File: config.mk
export PLATFORM = ihp-sg13g2
export DESIGN_NAME = multi_digit_counter
export DESIGN_NICKNAME = d
export VERILOG_FILES = /design/src/rtl/multi_digit_counter.sv
export SDC_FILE = /design/constraint.sdc
export NUM_CORES = 1
export LEC_CHECK = 0
export ABC_AREA = 1
export BUFFER_PORTS_ARGS = -buffer_cell sg13g2_buf_2
export CORE_MARGIN = 25
export CORE_UTILIZATION = 46
export DETAILED_ROUTE_END_ITERATION = 8
export GPL_TIMING_DRIVEN = 1
export SYNTH_ARGS = -nofsm -noshare
export SYNTH_HDL_FRONTEND = slang
export SYNTH_SLANG_ARGS = --single-unit
File: constraint.sdc
create_clock -name i_Clk -period 2.9 [get_ports i_Clk]
set_input_delay 0.58 -clock i_Clk [delete_from_list [all_inputs] [get_ports i_Clk]]
set_output_delay 0.58 -clock i_Clk [all_outputs]
set_load 0.01 [all_outputs]
File: src/rtl/multi_digit_counter.sv
// Debounced up/down/clear counter of NUM_DIGITS hex or BCD digits with button
// auto-repeat and active-low 7-segment outputs.
`timescale 1ns/1ps

module multi_digit_counter #(
    parameter int unsigned NUM_DIGITS     = 2,
    parameter int unsigned DEC_MODE       = 0,
    parameter int unsigned DEBOUNCE_LIMIT = 250000,
    parameter int unsigned REPEAT_DELAY   = 12500000,
    parameter int unsigned REPEAT_PERIOD  = 2500000
) (
    input  logic                    i_Clk,
    input  logic                    i_Rst_L,
    input  logic                    i_Switch_Inc,
    input  logic                    i_Switch_Dec,
    input  logic                    i_Switch_Clr,
    output logic [4*NUM_DIGITS-1:0] o_Count,
    output logic [7*NUM_DIGITS-1:0] o_Segments,
    output logic                    o_Wrap
);

    localparam int unsigned CNT_W    = 4 * NUM_DIGITS;
    localparam int unsigned DB_W     = $clog2(DEBOUNCE_LIMIT);
    localparam int unsigned TMR_TOP  = (REPEAT_DELAY > REPEAT_PERIOD) ? REPEAT_DELAY : REPEAT_PERIOD;
    localparam int unsigned TMR_W    = (TMR_TOP > 2) ? $clog2(TMR_TOP) : 1;
    localparam int unsigned DLY_LAST = (REPEAT_DELAY > 0) ? REPEAT_DELAY - 1 : 0;
    localparam int unsigned PER_LAST = (REPEAT_PERIOD > 0) ? REPEAT_PERIOD - 1 : 0;
    localparam int unsigned BTN_INC  = 0;
    localparam int unsigned BTN_DEC  = 1;
    localparam int unsigned BTN_CLR  = 2;
    localparam logic [3:0]  DIG_MAX  = (DEC_MODE != 0) ? 4'd9 : 4'd15;

    typedef enum logic [1:0] {
        RPT_IDLE,
        RPT_DELAY,
        RPT_REPEAT
    } rpt_state_e;

    logic [2:0]       raw_btn;
    logic [2:0]       sync_q1;
    logic [2:0]       sync_q2;
    logic [2:0]       filt_q;
    logic [2:0]       filt_d_q;
    logic [2:0]       rise_c;
    logic [DB_W-1:0]  db_cnt_q [3];
    logic [1:0]       step_c;
    logic [CNT_W-1:0] count_q;
    logic             wrap_q;
    logic [CNT_W-1:0] inc_val_c;
    logic [CNT_W-1:0] dec_val_c;
    logic             inc_wrap_c;
    logic             dec_wrap_c;
    logic             carry_c;
    logic             borrow_c;

    assign raw_btn = {i_Switch_Clr, i_Switch_Dec, i_Switch_Inc};
    assign rise_c  = filt_q & ~filt_d_q;

    // Synchronise and debounce all three buttons; any agreement restarts the count
    always_ff @(posedge i_Clk or negedge i_Rst_L) begin
        if (!i_Rst_L) begin
            sync_q1  <= '0;
            sync_q2  <= '0;
            filt_q   <= '0;
            filt_d_q <= '0;
            for (int b = 0; b < 3; b++) db_cnt_q[b] <= '0;
        end else begin
            sync_q1  <= raw_btn;
            sync_q2  <= sync_q1;
            filt_d_q <= filt_q;
            for (int b = 0; b < 3; b++) begin
                if (sync_q2[b] != filt_q[b]) begin
                    if (db_cnt_q[b] == DB_W'(DEBOUNCE_LIMIT - 1)) begin
                        filt_q[b]   <= sync_q2[b];
                        db_cnt_q[b] <= '0;
                    end else begin
                        db_cnt_q[b] <= db_cnt_q[b] + DB_W'(1);
                    end
                end else begin
                    db_cnt_q[b] <= '0;
                end
            end
        end
    end

    // Auto-repeat sequencer for the increment and decrement buttons
    for (genvar g = 0; g < 2; g++) begin : g_rpt
        rpt_state_e       state_q;
        logic [TMR_W-1:0] tmr_q;

        always_ff @(posedge i_Clk or negedge i_Rst_L) begin
            if (!i_Rst_L) begin
                state_q <= RPT_IDLE;
                tmr_q   <= '0;
            end else if (!filt_q[g]) begin
                state_q <= RPT_IDLE;
                tmr_q   <= '0;
            end else begin
                case (state_q)
                    RPT_IDLE: begin
                        if (rise_c[g]) begin
                            state_q <= RPT_DELAY;
                            tmr_q   <= '0;
                        end
                    end
                    RPT_DELAY: begin
                        if (REPEAT_DELAY != 0) begin
                            if (tmr_q == TMR_W'(DLY_LAST)) begin
                                state_q <= RPT_REPEAT;
                                tmr_q   <= '0;
                            end else begin
                                tmr_q <= tmr_q + TMR_W'(1);
                            end
                        end
                    end
                    RPT_REPEAT: begin
                        if (tmr_q == TMR_W'(PER_LAST)) tmr_q <= '0;
                        else                           tmr_q <= tmr_q + TMR_W'(1);
                    end
                    default: begin
                        state_q <= RPT_IDLE;
                        tmr_q   <= '0;
                    end
                endcase
            end
        end

        assign step_c[g] = (state_q == RPT_IDLE)  ? rise_c[g] :
                           (state_q == RPT_DELAY) ? (filt_q[g] && (REPEAT_DELAY != 0) &&
                                                     (tmr_q == TMR_W'(DLY_LAST))) :
                           ((state_q == RPT_REPEAT) && filt_q[g] && (tmr_q == TMR_W'(PER_LAST)));
    end

    // Ripple carry/borrow next values; a surviving carry/borrow means wrap
    always_comb begin
        inc_val_c = count_q;
        dec_val_c = count_q;
        carry_c   = 1'b1;
        borrow_c  = 1'b1;
        for (int d = 0; d < NUM_DIGITS; d++) begin
            if (carry_c) begin
                if (count_q[4*d +: 4] == DIG_MAX) begin
                    inc_val_c[4*d +: 4] = 4'd0;
                end else begin
                    inc_val_c[4*d +: 4] = count_q[4*d +: 4] + 4'd1;
                    carry_c = 1'b0;
                end
            end
            if (borrow_c) begin
                if (count_q[4*d +: 4] == 4'd0) begin
                    dec_val_c[4*d +: 4] = DIG_MAX;
                end else begin
                    dec_val_c[4*d +: 4] = count_q[4*d +: 4] - 4'd1;
                    borrow_c = 1'b0;
                end
            end
        end
        inc_wrap_c = carry_c;
        dec_wrap_c = borrow_c;
    end

    // Clear wins over steps; simultaneous inc and dec cancel
    always_ff @(posedge i_Clk or negedge i_Rst_L) begin
        if (!i_Rst_L) begin
            count_q <= '0;
            wrap_q  <= 1'b0;
        end else begin
            wrap_q <= 1'b0;
            if (rise_c[BTN_CLR]) begin
                count_q <= '0;
            end else if (step_c[BTN_INC] && !step_c[BTN_DEC]) begin
                count_q <= inc_val_c;
                wrap_q  <= inc_wrap_c;
            end else if (step_c[BTN_DEC] && !step_c[BTN_INC]) begin
                count_q <= dec_val_c;
                wrap_q  <= dec_wrap_c;
            end
        end
    end

    function automatic logic [6:0] seg_decode(input logic [3:0] v);
        case (v)
            4'h0: seg_decode = 7'b0000001;
            4'h1: seg_decode = 7'b1001111;
            4'h2: seg_decode = 7'b0010010;
            4'h3: seg_decode = 7'b0000110;
            4'h4: seg_decode = 7'b1001100;
            4'h5: seg_decode = 7'b0100100;
            4'h6: seg_decode = 7'b0100000;
            4'h7: seg_decode = 7'b0001111;
            4'h8: seg_decode = 7'b0000000;
            4'h9: seg_decode = 7'b0000100;
            4'hA: seg_decode = 7'b0001000;
            4'hB: seg_decode = 7'b1100000;
            4'hC: seg_decode = 7'b0110001;
            4'hD: seg_decode = 7'b1000010;
            4'hE: seg_decode = 7'b0110000;
            default: seg_decode = 7'b0111000;
        endcase
    endfunction

    always_comb begin
        o_Segments = '0;
        for (int d = 0; d < NUM_DIGITS; d++) begin
            o_Segments[7*d +: 7] = seg_decode(count_q[4*d +: 4]);
        end
    end

    assign o_Count = count_q;
    assign o_Wrap  = wrap_q;

endmodule

==> impl_metrics.ini, run 1 <==
[synthesis]
syn-num-nets = 835
synthDistinctLibCells = 29
synth.most_common_cell = nor2_1
seq_area_frac_synth_pct = 52.2
ys_ff_latch = 127
synth_common_cells = nor2_1, inv_1, dfrbpq_1
yosysTopAreaCell = dfrbpq_1
ys_warn_count = 1
synth_top_area_share_pct = 52.2
synth_ff_type = dfrbpq_1
synthTopCellsByArea = dfrbpq_1, nor2_1, nor3_1, nand2_1, inv_1
synthesis.instances = 830
syn_area_per_cell_um2 = 14.4
syn_area_mm2 = 0.0119

[grt]
grt_pass1_wl_um = 31300
first_global_vias = 5630
grt_antenna_before_repair = 0
grt_overflow = 0
grt_usage_pct = 5.75
grt_max_degree = 17

[layout]
drive_gt1_share_pct = 11.5
syn2layout_area_growth_pct = 15.9
num_antenna_cells = 0
fillers = 1402
fin_cells = 928
fin_nets = 934

[clock_tree]
numCtsBuffers = 49
clock_path_buffers = 3
htreeDepth = 5
cts.repair.resized = 0
clkLatencyLatePin_ps = 370
clk_pin_slew_worst_paths_ps = 30
cts_tree = done
cts_root_buffer = buf_8
cts_setup_buffers = 0
hold_buffers = 0
clock-sinks = 127

[floorplan]
initial_utilization_pct = 46.8
die_x_um = 211
core.rowCount = 42
tapCellCount = 0
core-area_mm2 = 0.0255
dieArea_mm2 = 0.0445
die_h_um = 211
ios = 28

[detailed_routing]
ant_nets = 0
routedWlPerCell_um = 19.8
vias_per_cell = 5.80
drt-metal2-wl_um = 9960
wl_metal4_um = 213
metal3_length_um = 8180
first_iter_violations = 243
drt-total-wl_um = 18400
drt_pass1_iterations = 4
vias = 5383
drc = 0

[power_and_ir_drop]
finalPower_mw = 4.71
swShare_pct = 14.5
power_frac_comb_pct = 1.0
leakagePower_nw = 807
seqPwrFrac_pct = 50.7
powerDensity_mw_per_mm2 = 341
internal_power_mw = 4.03
ir_drop_mv = 4.17
clockPowerShare_pct = 48.3
p_sw_uw = 682

[sta]
hold_viol_final = 0
tightest_slew_ps = 400
finalSetupViolCount = 0
fmax_mhz = 534
timing.final.crit_period_ps = 1870
rsz0062_at_grt = no
slew_violations = 0
fin_setup_tns_ps = 0
fin_crit_sh_pct = 64.6
skew_ps = 11.3
drv_fanout = 1
holdWs_ps = 189
relSlewSlack_pct = 84.0

[setup_path]
end_kind = primary output
critical_path_arrival_ps = 1290
crit_type = flip-flop to primary output
reg2regPathDepth = 13
r2r_start = g_rpt[0].tmr_q[19]
start_kind = flip-flop
crit_required_ps = 2320
crit_fanout = 8
critPathLaunch = o_Count[6]

[hold_path]
hold_path_depth = 0
min_from = sync_q1[2]
min_path_type = flip-flop to flip-flop

[place]
dp_hpwl_um = 13500
dp.cells = 878
gp_congestion = 0.470
port-buffer-count = 27

[run_status]
status = complete, but fails checks
violations = fanout limit

[flow_run]
cap_violations = 0
cells by family (layout without fill, tap and decap cells):
| kind of cell | after synthesis | after routing | share of synthesized area (%) |
|---|---|---|---|
| XOR/XNOR | 8 | 8 | 0.974 |
| AO/OA/AOI/OAI | 75 | 75 | 6.00 |
| AND/OR/NAND/NOR | 472 | 472 | 33.4 |
| multiplexers | 3 | 3 | 0.457 |
| buffers and inverters | 145 | 243 | 6.96 |
| flip-flops | 127 | 127 | 52.2 |
cell type report:
type	count	area, um^2	area share [%]
repair buffers	58	470	3.40
clock inverters	1	5.44	0.0394
multi-input cells	558	4870	35.2
flip-flops and latches	127	6220	45.0
clock buffers	49	1500	10.9
inverters	135	749	5.42
cell usage in the layout, fill, tap and decap left out:
cell      netlist  final
nor3_2          9      9
nor3_1         94     94
nor2b_2         5      5
and2_1          4      4
and3_1          3      3
xnor2_1         5      5
a221oi_1        2      2
nor2b_1        12     12
nand2_1       110    110
xor2_1          3      3
nor2_1        153    153
buf_16          0     16
nand2_2         9      9
inv_2           1      1
nand4_1        15     15
dfrbpq_1      127    127
nor4_2          1      1
a21oi_1        35     35
nand2b_1       11     11
nand3_1        32     32
a22oi_1         7      7
a21o_1          3      3
inv_1         133    134
nor4_1          9      9
o21ai_1        28     28
buf_2           0     27
buf_8           0     33
nor2_2          5      5
inv_8           1      1
buf_1           9     31
mux2_1          3      3
metrics by stage:
step	cell area, um^2	setup slack [ps]	utilization (%)
2_1_floorplan	11900	1480	-
6_report	13800	1030	54.3
4_1_cts	13800	1020	54.3
3_5_place_dp	12300	1280	48.4
3_3_place_gp	12300	1280	48.4
5_1_grt	13800	892	54.3
final timing paths:
path,end,slack [ps]
max in group asynchronous,db_cnt_q[8],1720
hold / removal,sync_q2[2],190
min in group asynchronous,g_rpt[0].tmr_q[10],470
hold reg to reg,sync_q2[2],190
setup reg to reg,o_Count[4],1280
setup / recovery,o_Segments[13],1030
critical path: stages, from the launching register on:
cell and delay [ps]:
dfrbpq_1 210, buf_1 170, inv_1 150, nor2_1 100
a21oi_1 100, a21oi_1 100, buf_2 100
state kept, by name (all words and copies together) (netlist names):
signal and flops:
o_Wrap 1, g_rpt.state_q 4, db_cnt_q 54, filt_d_q 3, sync_q1 3, g_rpt.tmr_q 48
filt_q 3, o_Count 8, sync_q2 3
power groups by stage:
stage | Combinational, mW | Sequential, mW | Clock [mW]
after CTS | 0.0485 | 2.39 | 2.30
after global placement | 0.0482 | 2.41 | 0
final | 0.0470 | 2.39 | 2.27
after detailed placement | 0.0480 | 2.41 | 0
after global routing | 0.0535 | 2.39 | 2.40
after floorplan | 0.0142 | 2.41 | 0
layer usage:
layer / up-vias / GRT usage [%] / part of all wire [%]
Metal1: 2978 / - / -
Metal2: 2357 / 13.9 / 54
Metal3: 48 / 9.52 / 45
Metal4: 0 / 0 / 1.2
Metal5: - / 0 / 0
(Power assumes the default switching activity.)
==> inputs of run 2 (changes only) <==
- PLACE_DENSITY: unset -> 0.67
- clock period: 2.9 -> 1.58 ns (I/O delays scaled with it)
==> run 2 against run 1 <==
Compared with the run above:
- the run ends with fanout limit, setup timing unresolved
- design area is 5.3% higher
- core utilization is 2.9 points higher
- die area stayed put
- clock power rose by 84%
- hold slack lost 150 ps
- sequential share of layout area decreased by 2.2 points
- via count rose by 6.3%
- critical path depth rose by 13
- final cell count is 8.0% higher
- critical path type is now flip-flop to flip-flop
==> impl_metrics.ini, run 2 (synthesized netlist as in run 1, its figures left out) <==
[layout]
utilization_pct = 57.2
layout_commonest_cell = nor2_1
fillers = 1369
final_cell_mix = nor2_1, inv_1, dfrbpq_1, nand2_1, buf_1
largest-register = db_cnt_q
fin_area_mm2 = 0.0145
largest_register_ffs = 54
fin_nets = 1008
num_antenna_cells = 0
syn2layout_area_growth_pct = 22.1
drive_gt1_share_pct = 15.7
fin_cells = 1002

[grt]
grt_pass1_wl_um = 30800
grt_usage_pct = 5.64
grt_antenna_before_repair = 0
grt_overflow = 0
first_global_vias = 5517
grt_max_degree = 17

[detailed_routing]
highest_layer = Metal4
routedWlPerCell_um = 19.5
first_iter_violations = 224
vias_per_cell = 5.71
ant_nets = 0
drt-metal2-wl_um = 10900
vias = 5723
metal3_length_um = 8230
drt-total-wl_um = 19600
drc = 0
wl_metal4_um = 442
drt_pass1_iterations = 5

[power_and_ir_drop]
seqPwrFrac_pct = 50.7
clockPowerShare_pct = 48.2
ir_drop_mv = 18.0
p_sw_mw = 1.25
swShare_pct = 14.5
leakagePower_nw = 768
internal_power_mw = 7.40
finalPower_mw = 8.66
powerDensity_mw_per_mm2 = 595
power_frac_comb_pct = 1.1

[setup_path]
crit_required_ps = 1810
critical_path_arrival_ps = 1860
crit_type = flip-flop to flip-flop
crit_fanout = 3
end_kind = flip-flop
start_kind = flip-flop

[place]
dp.cells = 899
place_area_mm2 = 0.0125
pre_cts_ws_ps = 25.3
dp_hpwl_um = 13600
port-buffer-count = 27
gp_congestion = 0.459

[sta]
holdWs_ps = 39.4
fmax_mhz = 615
drv_fanout = 1
slew_violations = 0
finalSetupViolCount = 2
rsz0062_at_grt = yes
fin_setup_tns_ps = -76.5
timing.final.crit_period_ps = 1630
skew_ps = 7.76
fin_ws_ps = -45.2
hold_viol_final = 0
relSlewSlack_pct = 85.5
fin_crit_sh_pct = 103
tightest_slew_ps = 365

[floorplan]
core.rowCount = 42
die_x_um = 211
die_h_um = 211
tapCellCount = 0
initial_utilization_pct = 46.8
ios = 28
core-area_mm2 = 0.0255
dieArea_mm2 = 0.0445

[run_status]
status = complete, but fails checks
violations = fanout limit, setup timing

[clock_tree]
cts_root_buffer = buf_8
clock-sinks = 127
clk_pin_slew_worst_paths_ps = 20
htreeDepth = 5
clock_path_buffers = 3
numCtsBuffers = 49
cts_tree = done
clkLatencyLatePin_ps = 370

[hold_path]
min_path_type = primary input to flip-flop

[flow_run]
cap_violations = 0
-- run 2: changes by cell type in the layout (fill, tap and decap cells not counted), sizes merged --
cell and change:
dlygate4sd3 +2, buf +72
-- run 2: power groups by stage --
stage | Combinational [mW] | Sequential, mW | Clock [mW]
after floorplan | 0.0261 | 4.42 | 0
after global placement | 0.0903 | 4.42 | 0
after detailed placement | 0.0905 | 4.42 | 0
after CTS | 0.0913 | 4.38 | 4.22
after global routing | 0.106 | 4.39 | 4.39
final | 0.0939 | 4.39 | 4.17
-- run 2: path summary, 6_finish.rpt --
kind,slack [ps],end,start,cells past startpoint
max,-50,db_cnt_q[39],db_cnt_q[37],19
min,40,sync_q1[1],i_Switch_Dec,1
max reg2reg,-50,db_cnt_q[39],db_cnt_q[37],19
min reg2reg,190,sync_q2[0],sync_q1[0],0
max in group asynchronous,930,db_cnt_q[24],i_Rst_L,3
min in group asynchronous,300,db_cnt_q[8],i_Rst_L,2
-- run 2: layout make-up --
type / instances / area (um^2) / share of cell area [%]
sequential: 127 / 6230 / 42.8
multi-input combinational: 558 / 5000 / 34.4
inverter: 135 / 758 / 5.21
timing repair buffer: 132 / 1050 / 7.21
clock inverter: 1 / 5.44 / 0.0374
clock buffer: 49 / 1500 / 10.3
-- run 2: repair_timing --
| action | in CTS | in global routing |
|---|---|---|
| gates resized for setup | 0 | 43 |
| setup endpoints to repair | 0 | 49 |
| hold endpoints to repair | 0 | 2 |
| hold buffers | 0 | 2 |
| setup buffers | 0 | 51 |
-- run 2: metal layers --
layer	vias to the layer above	global-route usage, %
Metal3	93	9.08
Metal1	3129	-
Metal4	0	0
Metal2	2501	14.0
Metal5	-	0
-- run 2: worst max-delay path: stages, from the launching register on --
cell,delay [ps]
dfrbpq_2,200
nand3_1,130
buf_1,100
buf_1,70
buf_1,70
buf_1,70
buf_1,70
buf_1,60
buf_1,60
buf_1,70
buf_1,70
buf_1,70
buf_1,60
buf_1,70
buf_1,70
buf_1,70
buf_1,80
inv_2,30
nor2_1,30
nor3_1,70
==> inputs of run 3 (changes only) <==
- CAP_MARGIN: unset -> 15
- PLACE_DENSITY: 0.67 -> unset
- SLEW_MARGIN: unset -> 20
- clock period: 1.58 -> 1.95 ns (I/O delays scaled with it)
==> run 3 against run 2 <==
Compared with the run above:
- the run ends with fanout limit unresolved
- sequential power decreased by 19%
- die area unchanged
- critical path depth decreased by 13
- core utilization decreased by 2.8 points
- critical endpoint is now o_Segments[3]
==> impl_metrics.ini, run 3 (synthesized netlist as in run 1, its figures left out) <==
[clock_tree]
hold_buffers = 0
cts_tree = done
clock_path_buffers = 3
clock-sinks = 127
cts_root_buffer = buf_8
cts.repair.resized = 0
numCtsBuffers = 49
clkLatencyLatePin_ps = 360
htreeDepth = 5
clk_pin_slew_worst_paths_ps = 20
cts_setup_buffers = 0

[layout]
largest_register_ffs = 54
fin_nets = 936
fin_cells = 930
largest-register = db_cnt_q
final_cell_mix = nor2_1, inv_1, dfrbpq_1, nand2_1, nor3_1
syn2layout_area_growth_pct = 16.1
utilization_pct = 54.3
layout_commonest_cell = nor2_1
fillers = 1398
num_antenna_cells = 0
drive_gt1_share_pct = 11.6

[setup_path]
crit_type = flip-flop to primary output
timing.reg2reg.setup_slack_ps = 300
end_kind = primary output
cp_top_family = buffers and inverters
crit_required_ps = 1560
r2r_start = g_rpt[0].tmr_q[19]
timing.rr.end = o_Count[4]
crit_end = o_Segments[3]
critPathMaxStageDelay_ps = 200
worst-path-stages = 6
critPathLaunch = o_Count[2]
cp_num_buf_inv = 3
critical_path_arrival_ps = 1310
crit_fanout = 8
worstPathCellList = buf_1 -> inv_1 -> o21ai_1 -> nor2b_1 -> nor3_1 -> buf_2
reg2regPathDepth = 13
cp_slowest_cell = dfrbpq_1
start_kind = flip-flop

[grt]
grt_antenna_before_repair = 0
first_global_vias = 5556
grt_usage_pct = 5.72
grt_max_degree = 17
grt_pass1_wl_um = 31200
grt_overflow = 0

[sta]
skew_ps = 5.52
rsz0062_at_grt = no
tightest_slew_ps = 365
fmax_mhz = 590
drv_fanout = 1
holdWs_ps = 117
relSlewSlack_pct = 85.4
finalSetupViolCount = 0
hold_viol_final = 0
timing.final.crit_period_ps = 1700
slew_violations = 0
fin_setup_tns_ps = 0
fin_crit_sh_pct = 86.9

[place]
dp.cells = 880
port-buffer-count = 27
gp_congestion = 0.468
dp_hpwl_um = 13500

[detailed_routing]
first_iter_violations = 200
vias_per_cell = 5.76
ant_nets = 0
drc = 0
routedWlPerCell_um = 19.9
vias = 5353
drt-total-wl_um = 18500
drt_pass1_iterations = 5

[floorplan]
core.rowCount = 42
die_h_um = 211
dieArea_mm2 = 0.0445
initial_utilization_pct = 46.8
tapCellCount = 0
die_x_um = 211
ios = 28
core-area_mm2 = 0.0255

[power_and_ir_drop]
swShare_pct = 14.4
powerDensity_mw_per_mm2 = 506
internal_power_mw = 5.99
clockPowerShare_pct = 48.2
finalPower_mw = 7.00
power_frac_comb_pct = 1.0
p_sw_mw = 1.01
seqPwrFrac_pct = 50.8
leakagePower_nw = 805
ir_drop_mv = 18.6

[hold_path]
hold_path_depth = 1
min_path_type = primary input to flip-flop

[run_status]
violations = fanout limit
status = complete, but fails checks

[flow_run]
cap_violations = 0
[run 3: changes by cell type in the layout (fill, tap and decap cells not counted), sizes merged]
cell / previous run / this run
buf: 179 / 109
dlygate4sd3: 2 / 0
[run 3: per-stage QoR]
step | worst slack [ps] | cell area (um^2)
floorplan | 530 | 11900
global placement | 285 | 12300
detailed placement | 281 | 12300
CTS | 250 | 13800
global route | 89.7 | 13800
finish | 255 | 13800
[run 3: cell type report]
| class | instances | area [um^2] | share of cell area (%) |
|---|---|---|---|
| Timing Repair Buffer | 60 | 486 | 3.52 |
| Clock inverter | 1 | 5.44 | 0.0393 |
| Clock buffer | 49 | 1500 | 10.9 |
| Sequential cell | 127 | 6220 | 45.0 |
| Inverter | 135 | 749 | 5.42 |
| Multi-Input combinational cell | 558 | 4870 | 35.2 |
[run 3: worst min-delay path by stage]
stage | from | endpoint | slack, ps
floorplan | sync_q1[0] | sync_q2[0] | 180
global placement | sync_q1[2] | sync_q2[2] | 180
detailed placement | sync_q1[2] | sync_q2[2] | 190
CTS | i_Switch_Dec | sync_q1[1] | 100
global route | i_Switch_Dec | sync_q1[1] | 80
finish | i_Switch_Dec | sync_q1[1] | 120
[run 3: power by group through the flow]
stage | combinational (mW) | clock (mW) | sequential [mW]
2_1_floorplan | 0.0212 | 0 | 3.58
3_3_place_gp | 0.0726 | 0 | 3.58
3_5_place_dp | 0.0728 | 0 | 3.58
4_1_cts | 0.0740 | 3.42 | 3.55
5_1_grt | 0.0820 | 3.55 | 3.55
6_report | 0.0717 | 3.37 | 3.55
[run 3: per-layer routing]
metal	global-route usage [%]	part of all wire (%)	wire length, um	vias up
Metal5	0	0	0	-
Metal4	0.0490	1.7	322	0
Metal3	9.56	46	8420	51
Metal2	13.7	53	9750	2314
Metal1	-	-	-	2988
